<file path="config.mk">
export PLATFORM = asap7
export DESIGN_NAME = seg7_mux
export DESIGN_NICKNAME = d
export VERILOG_FILES = /design/src/rtl/seg7_mux.sv
export SDC_FILE = /design/constraint.sdc
export NUM_CORES = 1
export LEC_CHECK = 0
export BUFFER_PORTS_ARGS = -buffer_cell BUFx3_ASAP7_75t_R
export CAP_MARGIN = 20
export CORE_UTILIZATION = 31
export CORNER = TC
export DETAILED_ROUTE_END_ITERATION = 8
export SYNTH_ARGS = -nofsm -noshare
export SYNTH_HDL_FRONTEND = slang
export SYNTH_SLANG_ARGS = --single-unit
</file>
<file path="constraint.sdc">
# times in ps, capacitances in fF
create_clock -name clk -period 426 [get_ports clk]
set_clock_uncertainty 20 [all_clocks]
set_input_delay 21.3 -clock clk [delete_from_list [all_inputs] [get_ports clk]]
set_output_delay 21.3 -clock clk [all_outputs]
set_load 2 [all_outputs]
</file>
<file path="src/rtl/seg7_mux.sv">
// seg7_mux -- time-multiplexed hex driver for a DIGITS-wide 7-segment display.
//
// Scans one digit at a time. Each digit stays lit for REFRESH_DIV clocks.
// New values go into a shadow register on `load`. The shadow is copied to
// the active register only when the scan wraps from the last digit back to
// digit 0. Because of this, a frame never shows a half-updated value.
//
// Parameters:
//   DIGITS       number of digits (>= 1)
//   REFRESH_DIV  clocks per digit (>= 1)
//
// Ports:
//   clk         system clock, rising edge
//   rst_n       asynchronous active-low reset
//   load        single-cycle strobe: capture value_in/dp_in into the shadow
//   value_in    nibble i (bits 4i+3:4i) drives digit i; digit 0 is the LSD
//   dp_in       decimal point per digit
//   blank       level input: forces every digit enable off while high
//   seg         segments a..g on seg[0]..seg[6], active-high, registered
//   dp          decimal point of the lit digit, active-high, registered
//   an          one-hot digit enable, active-high, registered
//   frame_tick  one-cycle pulse after the shadow->active transfer
//
// Build option:
//   SEG7_LZB_EN  leading-zero blanking. A digit i > 0 has its segments
//                forced off when it and every more-significant active
//                nibble are zero. Its dp still follows the active dp.
//                Digit 0 is never blanked.

module seg7_mux #(
    parameter int DIGITS      = 4,
    parameter int REFRESH_DIV = 1000
) (
    input  logic                  clk,
    input  logic                  rst_n,
    input  logic                  load,
    input  logic [4*DIGITS-1:0]   value_in,
    input  logic [DIGITS-1:0]     dp_in,
    input  logic                  blank,
    output logic [6:0]            seg,
    output logic                  dp,
    output logic [DIGITS-1:0]     an,
    output logic                  frame_tick
);

    localparam int IDX_W = (DIGITS > 1) ? $clog2(DIGITS) : 1;
    localparam int CNT_W = (REFRESH_DIV > 1) ? $clog2(REFRESH_DIV) : 1;
    localparam logic [IDX_W-1:0] IDX_LAST = IDX_W'(DIGITS - 1);
    localparam logic [CNT_W-1:0] CNT_LAST = CNT_W'(REFRESH_DIV - 1);

    logic [CNT_W-1:0]    cnt;
    logic [IDX_W-1:0]    idx;
    logic [4*DIGITS-1:0] shadow_val;
    logic [DIGITS-1:0]   shadow_dp;
    logic [4*DIGITS-1:0] active_val;
    logic [DIGITS-1:0]   active_dp;

    logic                digit_done;
    logic                frame_wrap;
    logic [3:0]          cur_nib;
    logic                cur_dp;
    logic [DIGITS-1:0]   an_next;
    logic [6:0]          seg_next;

    function automatic logic [6:0] hex_to_seg(input logic [3:0] nib);
        logic [6:0] s;
        case (nib)
            4'h0: s = 7'h3F;
            4'h1: s = 7'h06;
            4'h2: s = 7'h5B;
            4'h3: s = 7'h4F;
            4'h4: s = 7'h66;
            4'h5: s = 7'h6D;
            4'h6: s = 7'h7D;
            4'h7: s = 7'h07;
            4'h8: s = 7'h7F;
            4'h9: s = 7'h6F;
            4'hA: s = 7'h77;
            4'hB: s = 7'h7C;
            4'hC: s = 7'h39;
            4'hD: s = 7'h5E;
            4'hE: s = 7'h79;
            default: s = 7'h71;
        endcase
        return s;
    endfunction

    assign digit_done = (cnt == CNT_LAST);
    assign frame_wrap = digit_done && (idx == IDX_LAST);

`ifdef SEG7_LZB_EN
    // lz[i] is set when nibble i and every nibble above it are zero.
    // lz[0] is left clear, so digit 0 always shows something.
    logic [DIGITS-1:0] lz;
    logic              zero_run;
    logic              cur_lz;

    always_comb begin
        lz       = '0;
        zero_run = 1'b1;
        for (int i = DIGITS - 1; i >= 1; i--) begin
            zero_run = zero_run & (active_val[4*i +: 4] == 4'h0);
            lz[i]    = zero_run;
        end
    end
`endif

    always_comb begin
        cur_nib = 4'h0;
        cur_dp  = 1'b0;
        an_next = '0;
`ifdef SEG7_LZB_EN
        cur_lz  = 1'b0;
`endif
        for (int i = 0; i < DIGITS; i++) begin
            an_next[i] = (idx == IDX_W'(i));
            if (idx == IDX_W'(i)) begin
                cur_nib = active_val[4*i +: 4];
                cur_dp  = active_dp[i];
`ifdef SEG7_LZB_EN
                cur_lz  = lz[i];
`endif
            end
        end
`ifdef SEG7_LZB_EN
        seg_next = cur_lz ? 7'h00 : hex_to_seg(cur_nib);
`else
        seg_next = hex_to_seg(cur_nib);
`endif
    end

    always_ff @(posedge clk or negedge rst_n) begin
        if (!rst_n) begin
            cnt        <= '0;
            idx        <= '0;
            shadow_val <= '0;
            shadow_dp  <= '0;
            active_val <= '0;
            active_dp  <= '0;
            seg        <= '0;
            dp         <= 1'b0;
            an         <= '0;
            frame_tick <= 1'b0;
        end else begin
            if (digit_done) begin
                cnt <= '0;
                idx <= (idx == IDX_LAST) ? '0 : idx + 1'b1;
            end else begin
                cnt <= cnt + 1'b1;
            end

            // On a wrap edge the active register takes the pre-edge shadow.
            // A load on that same edge lands in the shadow for the next frame.
            if (frame_wrap) begin
                active_val <= shadow_val;
                active_dp  <= shadow_dp;
            end
            frame_tick <= frame_wrap;

            if (load) begin
                shadow_val <= value_in;
                shadow_dp  <= dp_in;
            end

            // The output stage always reflects the idx and active state
            // from one cycle earlier.
            an  <= blank ? '0 : an_next;
            seg <= seg_next;
            dp  <= cur_dp;
        end
    end

endmodule

</file>
Word-level counts from Yosys, hierarchy flattened. Memory sizes are Yosys's and may differ from the RTL's. A register that Yosys moved wholly into a read port is not among the register bits. Cells that the tools add are included. Widths: inputs -> output; s select.

Register bits: 58. Memory bits (read-only): 112. Input port bits: 24. Output and inout bits: 13. Logic and storage cells: 30. Memories: 1.

Add/subtract/negate cells: 2. Equality and inequality tests: 4. Multiplexer cells: 11. Reductions and logical operators: 3.

Memory list: (no name shown) (words 16, bits a word 7, read ports 1, clocked after memory_dff 1, wr ports 0, RTL line 67) `case (nib)`.

Operators by type and width (number): $mux 4 (5); $add 10x1->10 const B (1); $eq 10x10->1 const B (1); $mux 10 (1); $eq 2x2->1 const B (2); $mux 1 (4); $add 2x1->2 const B (1); $eq 2x1->1 const B (1); $logic_not 2->1 (1); $mux 2 (1); $logic_and 1x1->1 (1); $logic_not 1->1 (1).

Logic depth before layout (Yosys ltp). Gate-level depths: netlist of run 1.

Depth after elaboration: 5. Mapped depth: 7. Mapped depth without buffers: 5.

Worst setup path before layout of run 1. Ideal clock, no wire load.

Kind: reg2reg. Start point: register cnt[5]. End point: register active_val[12]. Setup time: 27.8 ps. Data arrival time: 279.1 ps. Required time: 378.2 ps. Path slack: 99.1 ps. Stages on the path, launching flop included: 7. Buffers on the path: 1. Period minus slack after synthesis: 326.9 ps. Cell sequence: DFFASRHQNx1 OR4x1 OR5x1 OR3x1 BUFx2 AND2x2 AOI21x1.

Word-level cells in the longest chain between the ends: 2.

RTL lines: start, declared (RTL line 51) `logic [CNT_W-1:0] cnt;`; start signal, assigned (RTL line 149) `cnt <= cnt + 1'b1;`; $eq 10x10->1 (RTL line 88) `assign digit_done = (cnt == CNT_LAST);`; $logic_and 1x1->1 (RTL line 89) `assign frame_wrap = digit_done && (idx == IDX_LAST);`; end signal, assigned (RTL line 155) `active_val <= shadow_val;`; end, declared (RTL line 55) `logic [4*DIGITS-1:0] active_val;`.

Every way passes these cells. A chain may end at the register's enable or synchronous reset.

Final worst setup path of run 1.
Start point: register cnt[5]. End point: register active_val[2].

Same word-level chain as after synthesis.

==> run metrics, run 1 <==
status=completed; highest clock rate=2.69 GHz; WL M4=49 µm; first-pass GRT wire length=1300 µm; 1st-pass router iterations=3; Via density=5.49; post-synthesis sequential area ratio=54.6%; gr ovfl total=0; M2 wire length=324 µm; post-DP HPWL=497 µm; mapped cell area=45.1 µm²; predominant post-synthesis flop cell=DFFASRHQNx1; R2R Path Start=cnt[5]$_DFF_PN0_; crit path kind=flop to flop; GPL Wtd Cong=0.500; CORE AREA=142 µm²; RSZ-0062 raised after global routing=no; CP Capture Type=flop; die footprint=198 µm²; clock tree from TritonCTS=built; FF/Latch Area=24.6 µm²; setup_tns=0 ps; min cycle time layout=372 ps; PortBufs=36; CTS Buffer Depth=2; Clock H-tree levels=3; Inserted Diodes=0; final setup fails=0; Worst-path clk slew=23 ps; Post-DRT Antenna Nets=0; Worst Reg-to-Reg Cells=5; Slew @ Worst Pin=149 ps; P&R area growth vs syn=32.2%; FILL cells=732; Hold Path Class=input port to flop; MaxCap Viol Count=0; vias in the first global route=2942; reg2reg setup slack=54 ps; Final Hold Viols=0; leak pwr=45.2 nW; clock sink total=65; Worst Path Arrival=395 ps; DR WL/cell=1.40 µm; hold path endpoint=shadow_val[8]$_DFFE_PN0P_; M3 routed WL=367 µm; Setup crit start kind=flop; Clock Latency Late Sink=63 ps; hold depth=5; vias after detailed routing=2985; fraction of registers with async set/reset=100%; crit-path max FO=22; RR Endpoint=active_val[2]$_DFFE_PN0P_; Root Buffer Master=BUFx4; worst vdd ir=1.48 mV; relative slew slack=53.4%; Synthesis Warnings=1; Worst EP required=449 ps; worst setup path start=cnt[5]$_DFF_PN0_; DIE WIDTH=14.1 µm; ratio of final minimum period to clock period=87.4%; Yosys cell types=31; PwrDens=5120 nW/µm²; NumNets Final=475; CTS Buf Count=9; WL final=759 µm; GRT Util Overall=5.09%; register bit total from synthesis=65; Final Slew Violations=0; Final Instance Area=59.6 µm²; largest net degree at the start of global routing=66; IO Pins=37; mean area per synthesized cell=0.160 µm²; DR iter-0 viols=82; Gate Count Post-Synth=282; Initial Util=31.7%; proportion of layout cells with a drive suffix above 1=40.1%; DRC=0; Rows=44; Multi-input gate area=17.9 µm²; hold path start=value_in[8]; DP Area=52.7 µm²; Die H=14.1 µm
[per-stage QoR]
| step | setup slack (ps) | power, mW | hold WS (ps) | instances | utilization [%] |
|---|---|---|---|---|---|
| CTS | 53.6 | 0.306 | 3.37 | 544 | 41.9 |
| finish | 53.7 | 0.305 | 4.07 | 544 | 41.9 |
| floorplan | 99.1 | 0.147 | -19.9 | 346 | - |
| global route | 40.9 | 0.315 | 2.21 | 544 | 41.9 |
| global placement | 56.5 | 0.156 | 23.5 | 460 | 37.0 |
| detailed placement | 53.2 | 0.156 | 23.7 | 460 | 37.0 |
[synthesized netlist by cell type (all sizes together) (6+ instances only)]
master | number | area (µm²)
AOI21 | 19 | 2.22
OR3 | 6 | 0.525
DFFASRHQN | 65 | 24.6
BUF | 13 | 1.15
OA211 | 7 | 0.816
AND2 | 27 | 2.36
NAND2 | 12 | 1.05
OA21 | 6 | 0.612
NOR2 | 23 | 2.01
OR4 | 6 | 0.627
INV | 31 | 1.37
AND3 | 9 | 0.787
AO21 | 22 | 1.92
OR2 | 6 | 0.525
[logic make-up (layout without fill, tap and decap cells)]
| family | after synthesis | in the layout | share of synthesized area (%) |
|---|---|---|---|
| xor+xnor | 7 | 7 | 2.49 |
| compound gates | 68 | 68 | 17.3 |
| flops | 65 | 65 | 54.6 |
| other cells | 1 | 65 | 0.0970 |
| simple gates | 96 | 96 | 19.6 |
| buf+inv | 44 | 154 | 5.59 |
| fa+ha+maj | 1 | 1 | 0.291 |
[report_power, final]
part	leakage (nW)	internal (mW)	switching, mW	total, mW
Combinational	32.4	0.0190	0.0164	0.0354
Sequential	10.5	0.125	0.00502	0.130
Clock	2.32	0.0724	0.0671	0.140
[how the worst max path moves through the flow]
stage	endpoint	slack, ps	depth (start not counted)
2_1_floorplan	active_val[12]$_DFFE_PN0P_	99	6
3_3_place_gp	active_val[10]$_DFFE_PN0P_	56	5
6_report	active_val[2]$_DFFE_PN0P_	54	5
3_5_place_dp	active_val[2]$_DFFE_PN0P_	53	5
5_1_grt	active_val[8]$_DFFE_PN0P_	41	5
4_1_cts	active_val[6]$_DFFE_PN0P_	54	5
[routing by layer]
layer	track usage (%)	share of wire (%)	vias up
M1	-	-	1205
M3	9.82	48	89
M5	1.92	2.2	0
M7	0	0	-
M4	1.88	6.5	20
M6	0	0	0
M2	11.4	43	1671
[placed cells by master (no fill, tap or decap), drive strengths merged, types with 2 or more instances in the layout]
cell | netlist | routed
BUF | 13 | 120
DFFASRHQN | 65 | 65
TIEHI | 1 | 65
INV | 31 | 34
AND2 | 27 | 27
NOR2 | 23 | 23
AO21 | 22 | 22
AOI21 | 19 | 19
NAND2 | 12 | 12
AND3 | 9 | 9
OA211 | 7 | 7
OR2 | 6 | 6
OR3 | 6 | 6
OA21 | 6 | 6
OR4 | 6 | 6
AOI211 | 5 | 5
OAI21 | 4 | 4
XNOR2 | 4 | 4
AND4 | 4 | 4
XOR2 | 3 | 3
OR5 | 2 | 2
AOI22 | 2 | 2
[flip-flops by register name, summed over array words and instances (netlist names)]
signal / cells
active_val: 16
shadow_val: 16
cnt: 10
seg: 7
active_dp: 4
an: 4
shadow_dp: 4
idx: 2
dp: 1
frame_tick: 1
[worst max-delay path: stages (launching register included)]
cell and delay, ps:
DFFASRHQNx1 78, OR4x1 48, OR5x1 60, OR3x1 83, AND2x2 46, AOI21x1 13
[area by class of cell]
cell class / instances / share of cell area (%)
timing repair buffer: 107 / 14.2
clock inverter: 3 / 0.391
tie: 65 / 4.77
multi-input combinational: 172 / 30.0
sequential: 65 / 41.3
inverter: 31 / 2.30
clock buffer: 13 / 2.69
tap: 88 / 4.30
[repair_timing]
action	in CTS	in global routing
hold buffers	68	0
endpoints found under the setup margin	0	0
hold endpoints to repair	89	0
setup buffers	0	0
No activity file was read; power rests on OpenSTA's default activity.
==> run 2, diff against run 1 <==
--- a/config.mk
+++ b/config.mk
@@ -9,6 +9,7 @@
 export CAP_MARGIN = 20
 export CORE_UTILIZATION = 31
 export CORNER = TC
+export CTS_BUF_LIST = BUFx8_ASAP7_75t_R
 export DETAILED_ROUTE_END_ITERATION = 8
 export SYNTH_ARGS = -nofsm -noshare
 export SYNTH_HDL_FRONTEND = slang
==> run 2 against run 1 <==
  * The flow now finishes with violations (hold timing)
  * Via count fell by 0.94%
  * Cell count fell by 1.7%
  * Global-route usage fell by 0.050 points
  * First-iteration DRC count fell by 27%
  * Maximum frequency barely moved
  * Non-clock buffer count fell by 9
  * Worst hold slack got worse by 7.6 ps
  * Count of clock-buffer cells in the layout fell by 4
  * Combinational power fell by 5.9%
  * Utilization fell by 0.40 points
  * Critical endpoint is now active_val[8]$_DFFE_PN0P_
==> run metrics, run 2 (synthesized netlist as in run 1, its figures left out) <==
Root Buffer Master=BUFx8; biggest regs=active_val (16), shadow_val (16), cnt (10); DRC=0 (unchanged); GRT Util Overall=5.04% (-0.050 points); MaxCap Viol Count=0 (unchanged); clock tree from TritonCTS=built; Hold-fix buffers, CTS=58 (-15%); Worst-path clk slew=15 ps (-9 ps); status=finished, violations left; post-DP HPWL=497 µm (unchanged); worst path cell trace=OR4x1 > OR5x1 > OR3x1 > AND2x2 > AOI21x1; failing checks=hold timing; crit path kind=flop to flop; Via density=5.53 (+0.73%); die footprint=198 µm² (unchanged); gr ovfl total=0 (unchanged); DR iter-0 viols=60 (-27%); WHS=-3.56 ps (-7.63 ps); CORE AREA=142 µm² (unchanged); CTS Buf Count=9 (unchanged); Max stage delay on crit path=83 ps (about the same); min cycle time layout=372 ps (+0.137 ps); RR Endpoint=active_val[8]$_DFFE_PN0P_; WL final=755 µm (-0.53%); Final Slew Violations=0 (unchanged); buffers plus inverters on the worst setup path=0 (unchanged); CP Capture Type=flop; Tot Pwr=0.310 mW (+1.7%); final setup fails=0 (unchanged); Initial Util=31.7% (unchanged); relative slew slack=37.8% (-16 points); R2R Path Start=cnt[5]$_DFF_PN0_; critical path's slowest cell=OR3x1; 1st-pass router iterations=2 (-1); Worst Reg-to-Reg Cells=5 (unchanged); clock sink total=65 (unchanged); Multi-input gate area=17.9 µm² (unchanged); Clock Latency Late Sink=53 ps (-10 ps); vias in the first global route=2902 (-1.4%); PnR worst setup slack=53.6 ps (-0.137 ps); crit-path max FO=22 (unchanged); RSZ-0062 raised after global routing=no; PwrDens=5250 nW/µm² (+2.7%); NumNets Final=466 (-1.9%); setup_tns=0 ps (unchanged); first-pass GRT wire length=1290 µm (-0.54%); highest clock rate=2.68 GHz (about the same); FILL cells=727 (-0.68%); vias after detailed routing=2957 (-0.94%); largest net degree at the start of global routing=66 (unchanged); CTS Buffer Depth=2 (unchanged); P&R area growth vs syn=30.9%; proportion of layout cells with a drive suffix above 1=38.7% (-1.4 points); Post-CTS Setup Bufs=0 (unchanged); Setup crit start kind=flop; Clock H-tree levels=3 (unchanged); pre-CTS WS=53.2 ps (unchanged); Final Hold Viols=6 (+6); Post-DRT Antenna Nets=0 (unchanged); leak pwr=44.6 nW (-1.3%); Hold Path Class=input port to async pin; ratio of final minimum period to clock period=87.4% (about the same); Worst Path Arrival=383 ps (-12 ps); DR WL/cell=1.41 µm (+1.1%); worst vdd ir=1.45 mV (-2.1%); Die H=14.1 µm (unchanged); Slew @ Worst Pin=199 ps (+50.0 ps); reg2reg setup slack=54 ps (about the same); Post-CTS Resized=0; Worst EP required=437 ps (-12 ps); Inserted Diodes=0 (unchanged); FF/Latch Area=24.6 µm² (unchanged); PortBufs=36 (unchanged); IO Pins=37 (unchanged); critical path's top delay family=simple AND/OR/NAND/NOR gates; commonest non-fill, non-tap cells in the layout=65 x DFFASRHQNx1, 65 x TIEHIx1, 59 x BUFx2, 39 x BUFx3, 31 x INVx1; DIE WIDTH=14.1 µm (unchanged); final core utilization=41.5% (-0.40 points); Rows=44 (unchanged); GPL Wtd Cong=0.500 (unchanged)
run 2: area by class of cell:
| cell class | count | share of cell area, % |
|---|---|---|
| sequential | 65 | 41.7 |
| multi-input combinational | 172 | 30.3 |
| timing repair buffer | 98 | 13.1 |
| tie | 65 | 4.81 |
| tap | 88 | 4.35 |
| clock buffer | 9 | 2.67 |
| inverter | 31 | 2.32 |
| clock inverter | 7 | 0.765 |
run 2: metal layers:
layer | vias up | global-route usage (%) | part of all wire, % | wire (µm)
M1 | 1187 | - | - | -
M2 | 1651 | 11.4 | 43 | 324
M3 | 98 | 9.68 | 48 | 363
M4 | 21 | 2.10 | 6.9 | 52
M5 | 0 | 1.54 | 2.0 | 15
M6 | 0 | 0 | 0 | 0
M7 | - | 0 | 0 | 0
run 2: worst max path at each step:
| stage | start | to | slack [ps] | cells after the start |
|---|---|---|---|---|
| 6_report | cnt[5]$_DFF_PN0_ | active_val[8]$_DFFE_PN0P_ | 54 | 5 |
| 5_1_grt | cnt[5]$_DFF_PN0_ | active_val[8]$_DFFE_PN0P_ | 41 | 5 |
| 4_1_cts | cnt[5]$_DFF_PN0_ | active_val[6]$_DFFE_PN0P_ | 55 | 5 |
| 3_5_place_dp | cnt[5]$_DFF_PN0_ | active_val[2]$_DFFE_PN0P_ | 53 | 5 |
| 3_3_place_gp | cnt[5]$_DFF_PN0_ | active_val[10]$_DFFE_PN0P_ | 56 | 5 |
| 2_1_floorplan | cnt[5]$_DFF_PN0_ | active_val[12]$_DFFE_PN0P_ | 99 | 6 |
run 2: worst register-to-register path: stages, from the launching register on:
cell         delay, ps
DFFASRHQNx1         76
OR4x1               48
OR5x1               60
OR3x1               83
AND2x2              52
AOI21x1             13
run 2: through the flow:
step                      instances  cell area, µm²
after floorplan                 346            47.9
after global placement          460            52.7
after detailed placement        460            52.7
after CTS                       534            59.0
after global routing            535            59.0
final                           535            59.0
run 2: report_power, final:
group	switching, mW	internal [mW]
combinational	0.0159	0.0173
clock	0.0693	0.0766
sequential	0.00500	0.126
==> run 3, diff against run 2 <==
--- a/config.mk
+++ b/config.mk
@@ -5,6 +5,7 @@
 export SDC_FILE = /design/constraint.sdc
 export NUM_CORES = 1
 export LEC_CHECK = 0
+export ABC_AREA = 1
 export BUFFER_PORTS_ARGS = -buffer_cell BUFx3_ASAP7_75t_R
 export CAP_MARGIN = 20
 export CORE_UTILIZATION = 31
==> run 3 against run 2 <==
  * The flow still finishes with violations (hold timing)
  * Non-clock buffer count rose by 5
  * Critical path depth rose by 3
  * Count of clock-buffer cells in the layout rose by 2
  * Clock power rose by 9%
  * Cell count rose by 4.1%
  * Synthesized cell count rose by 6.4%
  * Register-to-register slack improved by 39 ps
  * Wire length rose by 1.1%
  * Synthesized area rose by 2.4%
  * Sequential share of layout area fell by 1.1 points
  * Die area rose by 2.0%
  * Largest power group unchanged
==> run metrics, run 3 <==
clock sink total=65 (unchanged); RSZ-0062 raised after global routing=no; Post-CTS Setup Bufs=0 (unchanged); predominant post-synthesis flop cell=DFFASRHQNx1; DRC=0 (unchanged); Final Hold Viols=9 (+3); DR WL/cell=1.37 µm (-2.9%); Yosys top cell area share=53.4% (-1.3 points); DR iter-0 viols=70 (+17%); Max stage delay on crit path=70 ps (-13 ps); fraction of registers with async set/reset=100% (unchanged); Clock H-tree levels=3 (unchanged); ratio of final minimum period to clock period=78.3% (-9.1 points); CP most frequent cell=NAND2x1; biggest regs=active_val (16), shadow_val (16), cnt (10); mean area per synthesized cell=0.154 µm² (-3.8%); GPL Wtd Cong=0.523 (+4.7%); largest family of logic cells by synthesized area=compound AO/OA/AOI/OAI gates; Die H=14.2 µm (+1.0%); final setup fails=0 (unchanged); Synth area leaders=DFFASRHQNx1 53%, OAI21x1 9.9%, NOR2x1 7.2%, AO21x1 4.9%, AOI21x1 4.0%; PortBufs=36 (unchanged); Worst Reg-to-Reg Cells=8 (+3); commonest non-fill, non-tap cells in the layout=65 x DFFASRHQNx1, 65 x TIEHIx1, 65 x BUFx2, 39 x OAI21x1; worst vdd ir=1.47 mV (+1.2%); Yosys top cell by area=DFFASRHQNx1; Worst-path clk slew=14 ps (about the same); failing checks=hold timing; P&R area growth vs syn=31.3%; GRT Util Overall=5.10% (+0.067 points); Yosys cell types=26 (-16%); post-DP HPWL=527 µm (+6.1%); post-synthesis sequential area ratio=53.4% (-1.3 points); clock tree from TritonCTS=built; CORE AREA=144 µm² (+1.4%); worst path cell trace=BUFx3 > INVx2 > NAND2x1 > OA21x2 > AO21x1 > INVx4 > OAI21x1 > NAND2x1; NumNets Final=488 (+4.7%); IO Pins=37 (unchanged); RR Endpoint=seg[5]$_DFF_PN0_; Adder-Cell Fraction of Synth Area=0% (-0.29 points); relative slew slack=34.1% (-3.7 points); mapped cell area=46.2 µm² (+2.4%); Rows=44 (unchanged); 1st-pass router iterations=3 (+1); Worst EP required=440 ps (+3 ps); Final Slew Violations=0 (unchanged); M2 wire length=323 µm (-0.31%); Setup crit start kind=flop; crit-path max FO=8 (-64%); crit path kind=flop to flop; largest net degree at the start of global routing=66 (unchanged); vias in the first global route=3000 (+3.4%); DIE WIDTH=14.2 µm (+1.0%); PwrDens=5320 nW/µm² (+1.3%); WHS=-4.45 ps (-0.894 ps); setup_tns=0 ps (unchanged); Final Instance Area=60.6 µm² (+2.7%); register bit total from synthesis=65 (unchanged); Root Buffer Master=BUFx8; WL M4=56 µm (+7.7%); CTS Buf Count=9 (unchanged); MaxCap Viol Count=0 (unchanged); Compound-Gate Fraction of Synth Area=20.3% (+2.9 points); CTS Buffer Depth=2 (unchanged); Inserted Diodes=0 (unchanged); WL final=763 µm (+1.1%); proportion of layout cells with a drive suffix above 1=30.9% (-7.8 points); R2R Path Start=idx[0]$_DFFE_PN0P_; Initial Util=32.0% (+0.33 points); Gate Count Post-Synth=300 (+6.4%); highest clock rate=3.00 GHz (+12%); critical path's slowest cell=DFFASRHQNx1; first-pass GRT wire length=1320 µm (+1.8%); Post-DRT Antenna Nets=0 (unchanged); reg2reg setup slack=92 ps (+39 ps); synth cell count leaders=65 x DFFASRHQNx1, 39 x OAI21x1, 38 x NOR2x1, 31 x INVx1, 26 x AO21x1; M3 routed WL=356 µm (-1.9%); Hold Path Class=input port to async pin; die footprint=202 µm² (+2.0%); min cycle time layout=334 ps (-38.7 ps); Synthesis Warnings=1 (unchanged); Slew @ Worst Pin=211 ps (+11.7 ps); leak pwr=47.0 nW (+5.3%); DP Area=53.6 µm² (+1.7%); Worst Path Arrival=348 ps (-36 ps); Via density=5.47 (-0.96%); CP Capture Type=flop; simple-gate share of the synthesized area=17.9% (-1.7 points); Clock Latency Late Sink=53 ps (about the same); most common cell in the netlist=DFFASRHQNx1; gr ovfl total=0 (unchanged); status=finished, violations left; xor/xnor share of the synthesized area=2.08% (-0.41 points); vias after detailed routing=3049 (+3.1%)
run 3: cell count changes after synthesis, sizes merged, moves of 6 or more:
cell,previous run,this run
AND2,27,9
OR4,6,0
NOR2,23,39
OR3,6,21
OA211,7,1
OAI21,4,39
run 3: kinds of logic (layout without fill, tap and decap cells):
group	count (synthesis)	in the layout
AO/OA/AOI/OAI	87	87
XOR/XNOR	6	6
buffers and inverters	49	154
flip-flops	65	65
other	1	65
AND/OR/NAND/NOR	92	92
run 3: how the worst max path moves through the flow:
stage / from / to / slack, ps / depth (start not counted)
after floorplan: cnt[0]$_DFF_PN0_ / active_val[4]$_DFFE_PN0P_ / 126 / 9
after global placement: idx[0]$_DFFE_PN0P_ / seg[0]$_DFF_PN0_ / 92 / 8
after detailed placement: idx[0]$_DFFE_PN0P_ / seg[0]$_DFF_PN0_ / 88 / 8
after CTS: idx[0]$_DFFE_PN0P_ / seg[5]$_DFF_PN0_ / 92 / 8
after global routing: idx[0]$_DFFE_PN0P_ / seg[5]$_DFF_PN0_ / 79 / 8
final: idx[0]$_DFFE_PN0P_ / seg[5]$_DFF_PN0_ / 92 / 8
run 3: stage by stage:
stage               setup slack (ps)  power [mW]  instances  utilization (%)
finish                          92.3       0.322        557             42.0
global route                    79.0       0.335        557             42.0
CTS                             91.7       0.325        554             41.9
detailed placement              87.9       0.154        476             37.1
global placement                91.9       0.154        476             37.1
floorplan                        126       0.145        364                -
run 3: timing repair:
action | CTS | global route
endpoints found under the setup margin | 0 | 0
endpoints found under the hold margin | 89 | 3
resized for setup | 0 | 0
hold buffers | 62 | 3
run 3: final cells by class:
| cell class | instances | area [µm²] |
|---|---|---|
| fillers | 743 | 83.7 |
| flip-flops and latches | 65 | 24.6 |
| multi-input cells | 185 | 18.6 |
| repair buffers | 103 | 8.06 |
| tie cells | 65 | 2.84 |
| well taps | 88 | 2.57 |
| clock buffers | 11 | 1.92 |
| inverters | 35 | 1.65 |
| clock inverters | 5 | 0.365 |
run 3: layer usage:
| metal | vias to the layer above | track usage, % | part of all wire [%] |
|---|---|---|---|
| M1 | 1235 | - | - |
| M2 | 1701 | 11.5 | 42 |
| M3 | 92 | 9.55 | 47 |
| M4 | 21 | 1.80 | 7.3 |
| M5 | 0 | 2.32 | 3.5 |
| M6 | 0 | 0 | 0 |
| M7 | - | 0 | 0 |
run 3: worst max-delay path, delay by kind of cell, from the launching register on:
family	cells	cell delay, ps
AOI/OAI and AO/OA	3	101
buffers and inverters	3	81
DFF	1	70
and+or+nand+nor	2	40
run 3: where the power goes:
group	internal, mW	switching [mW]
clock	0.0915	0.0675
sequential	0.126	0.00388
combinational	0.0178	0.0160
total	0.235	0.0874
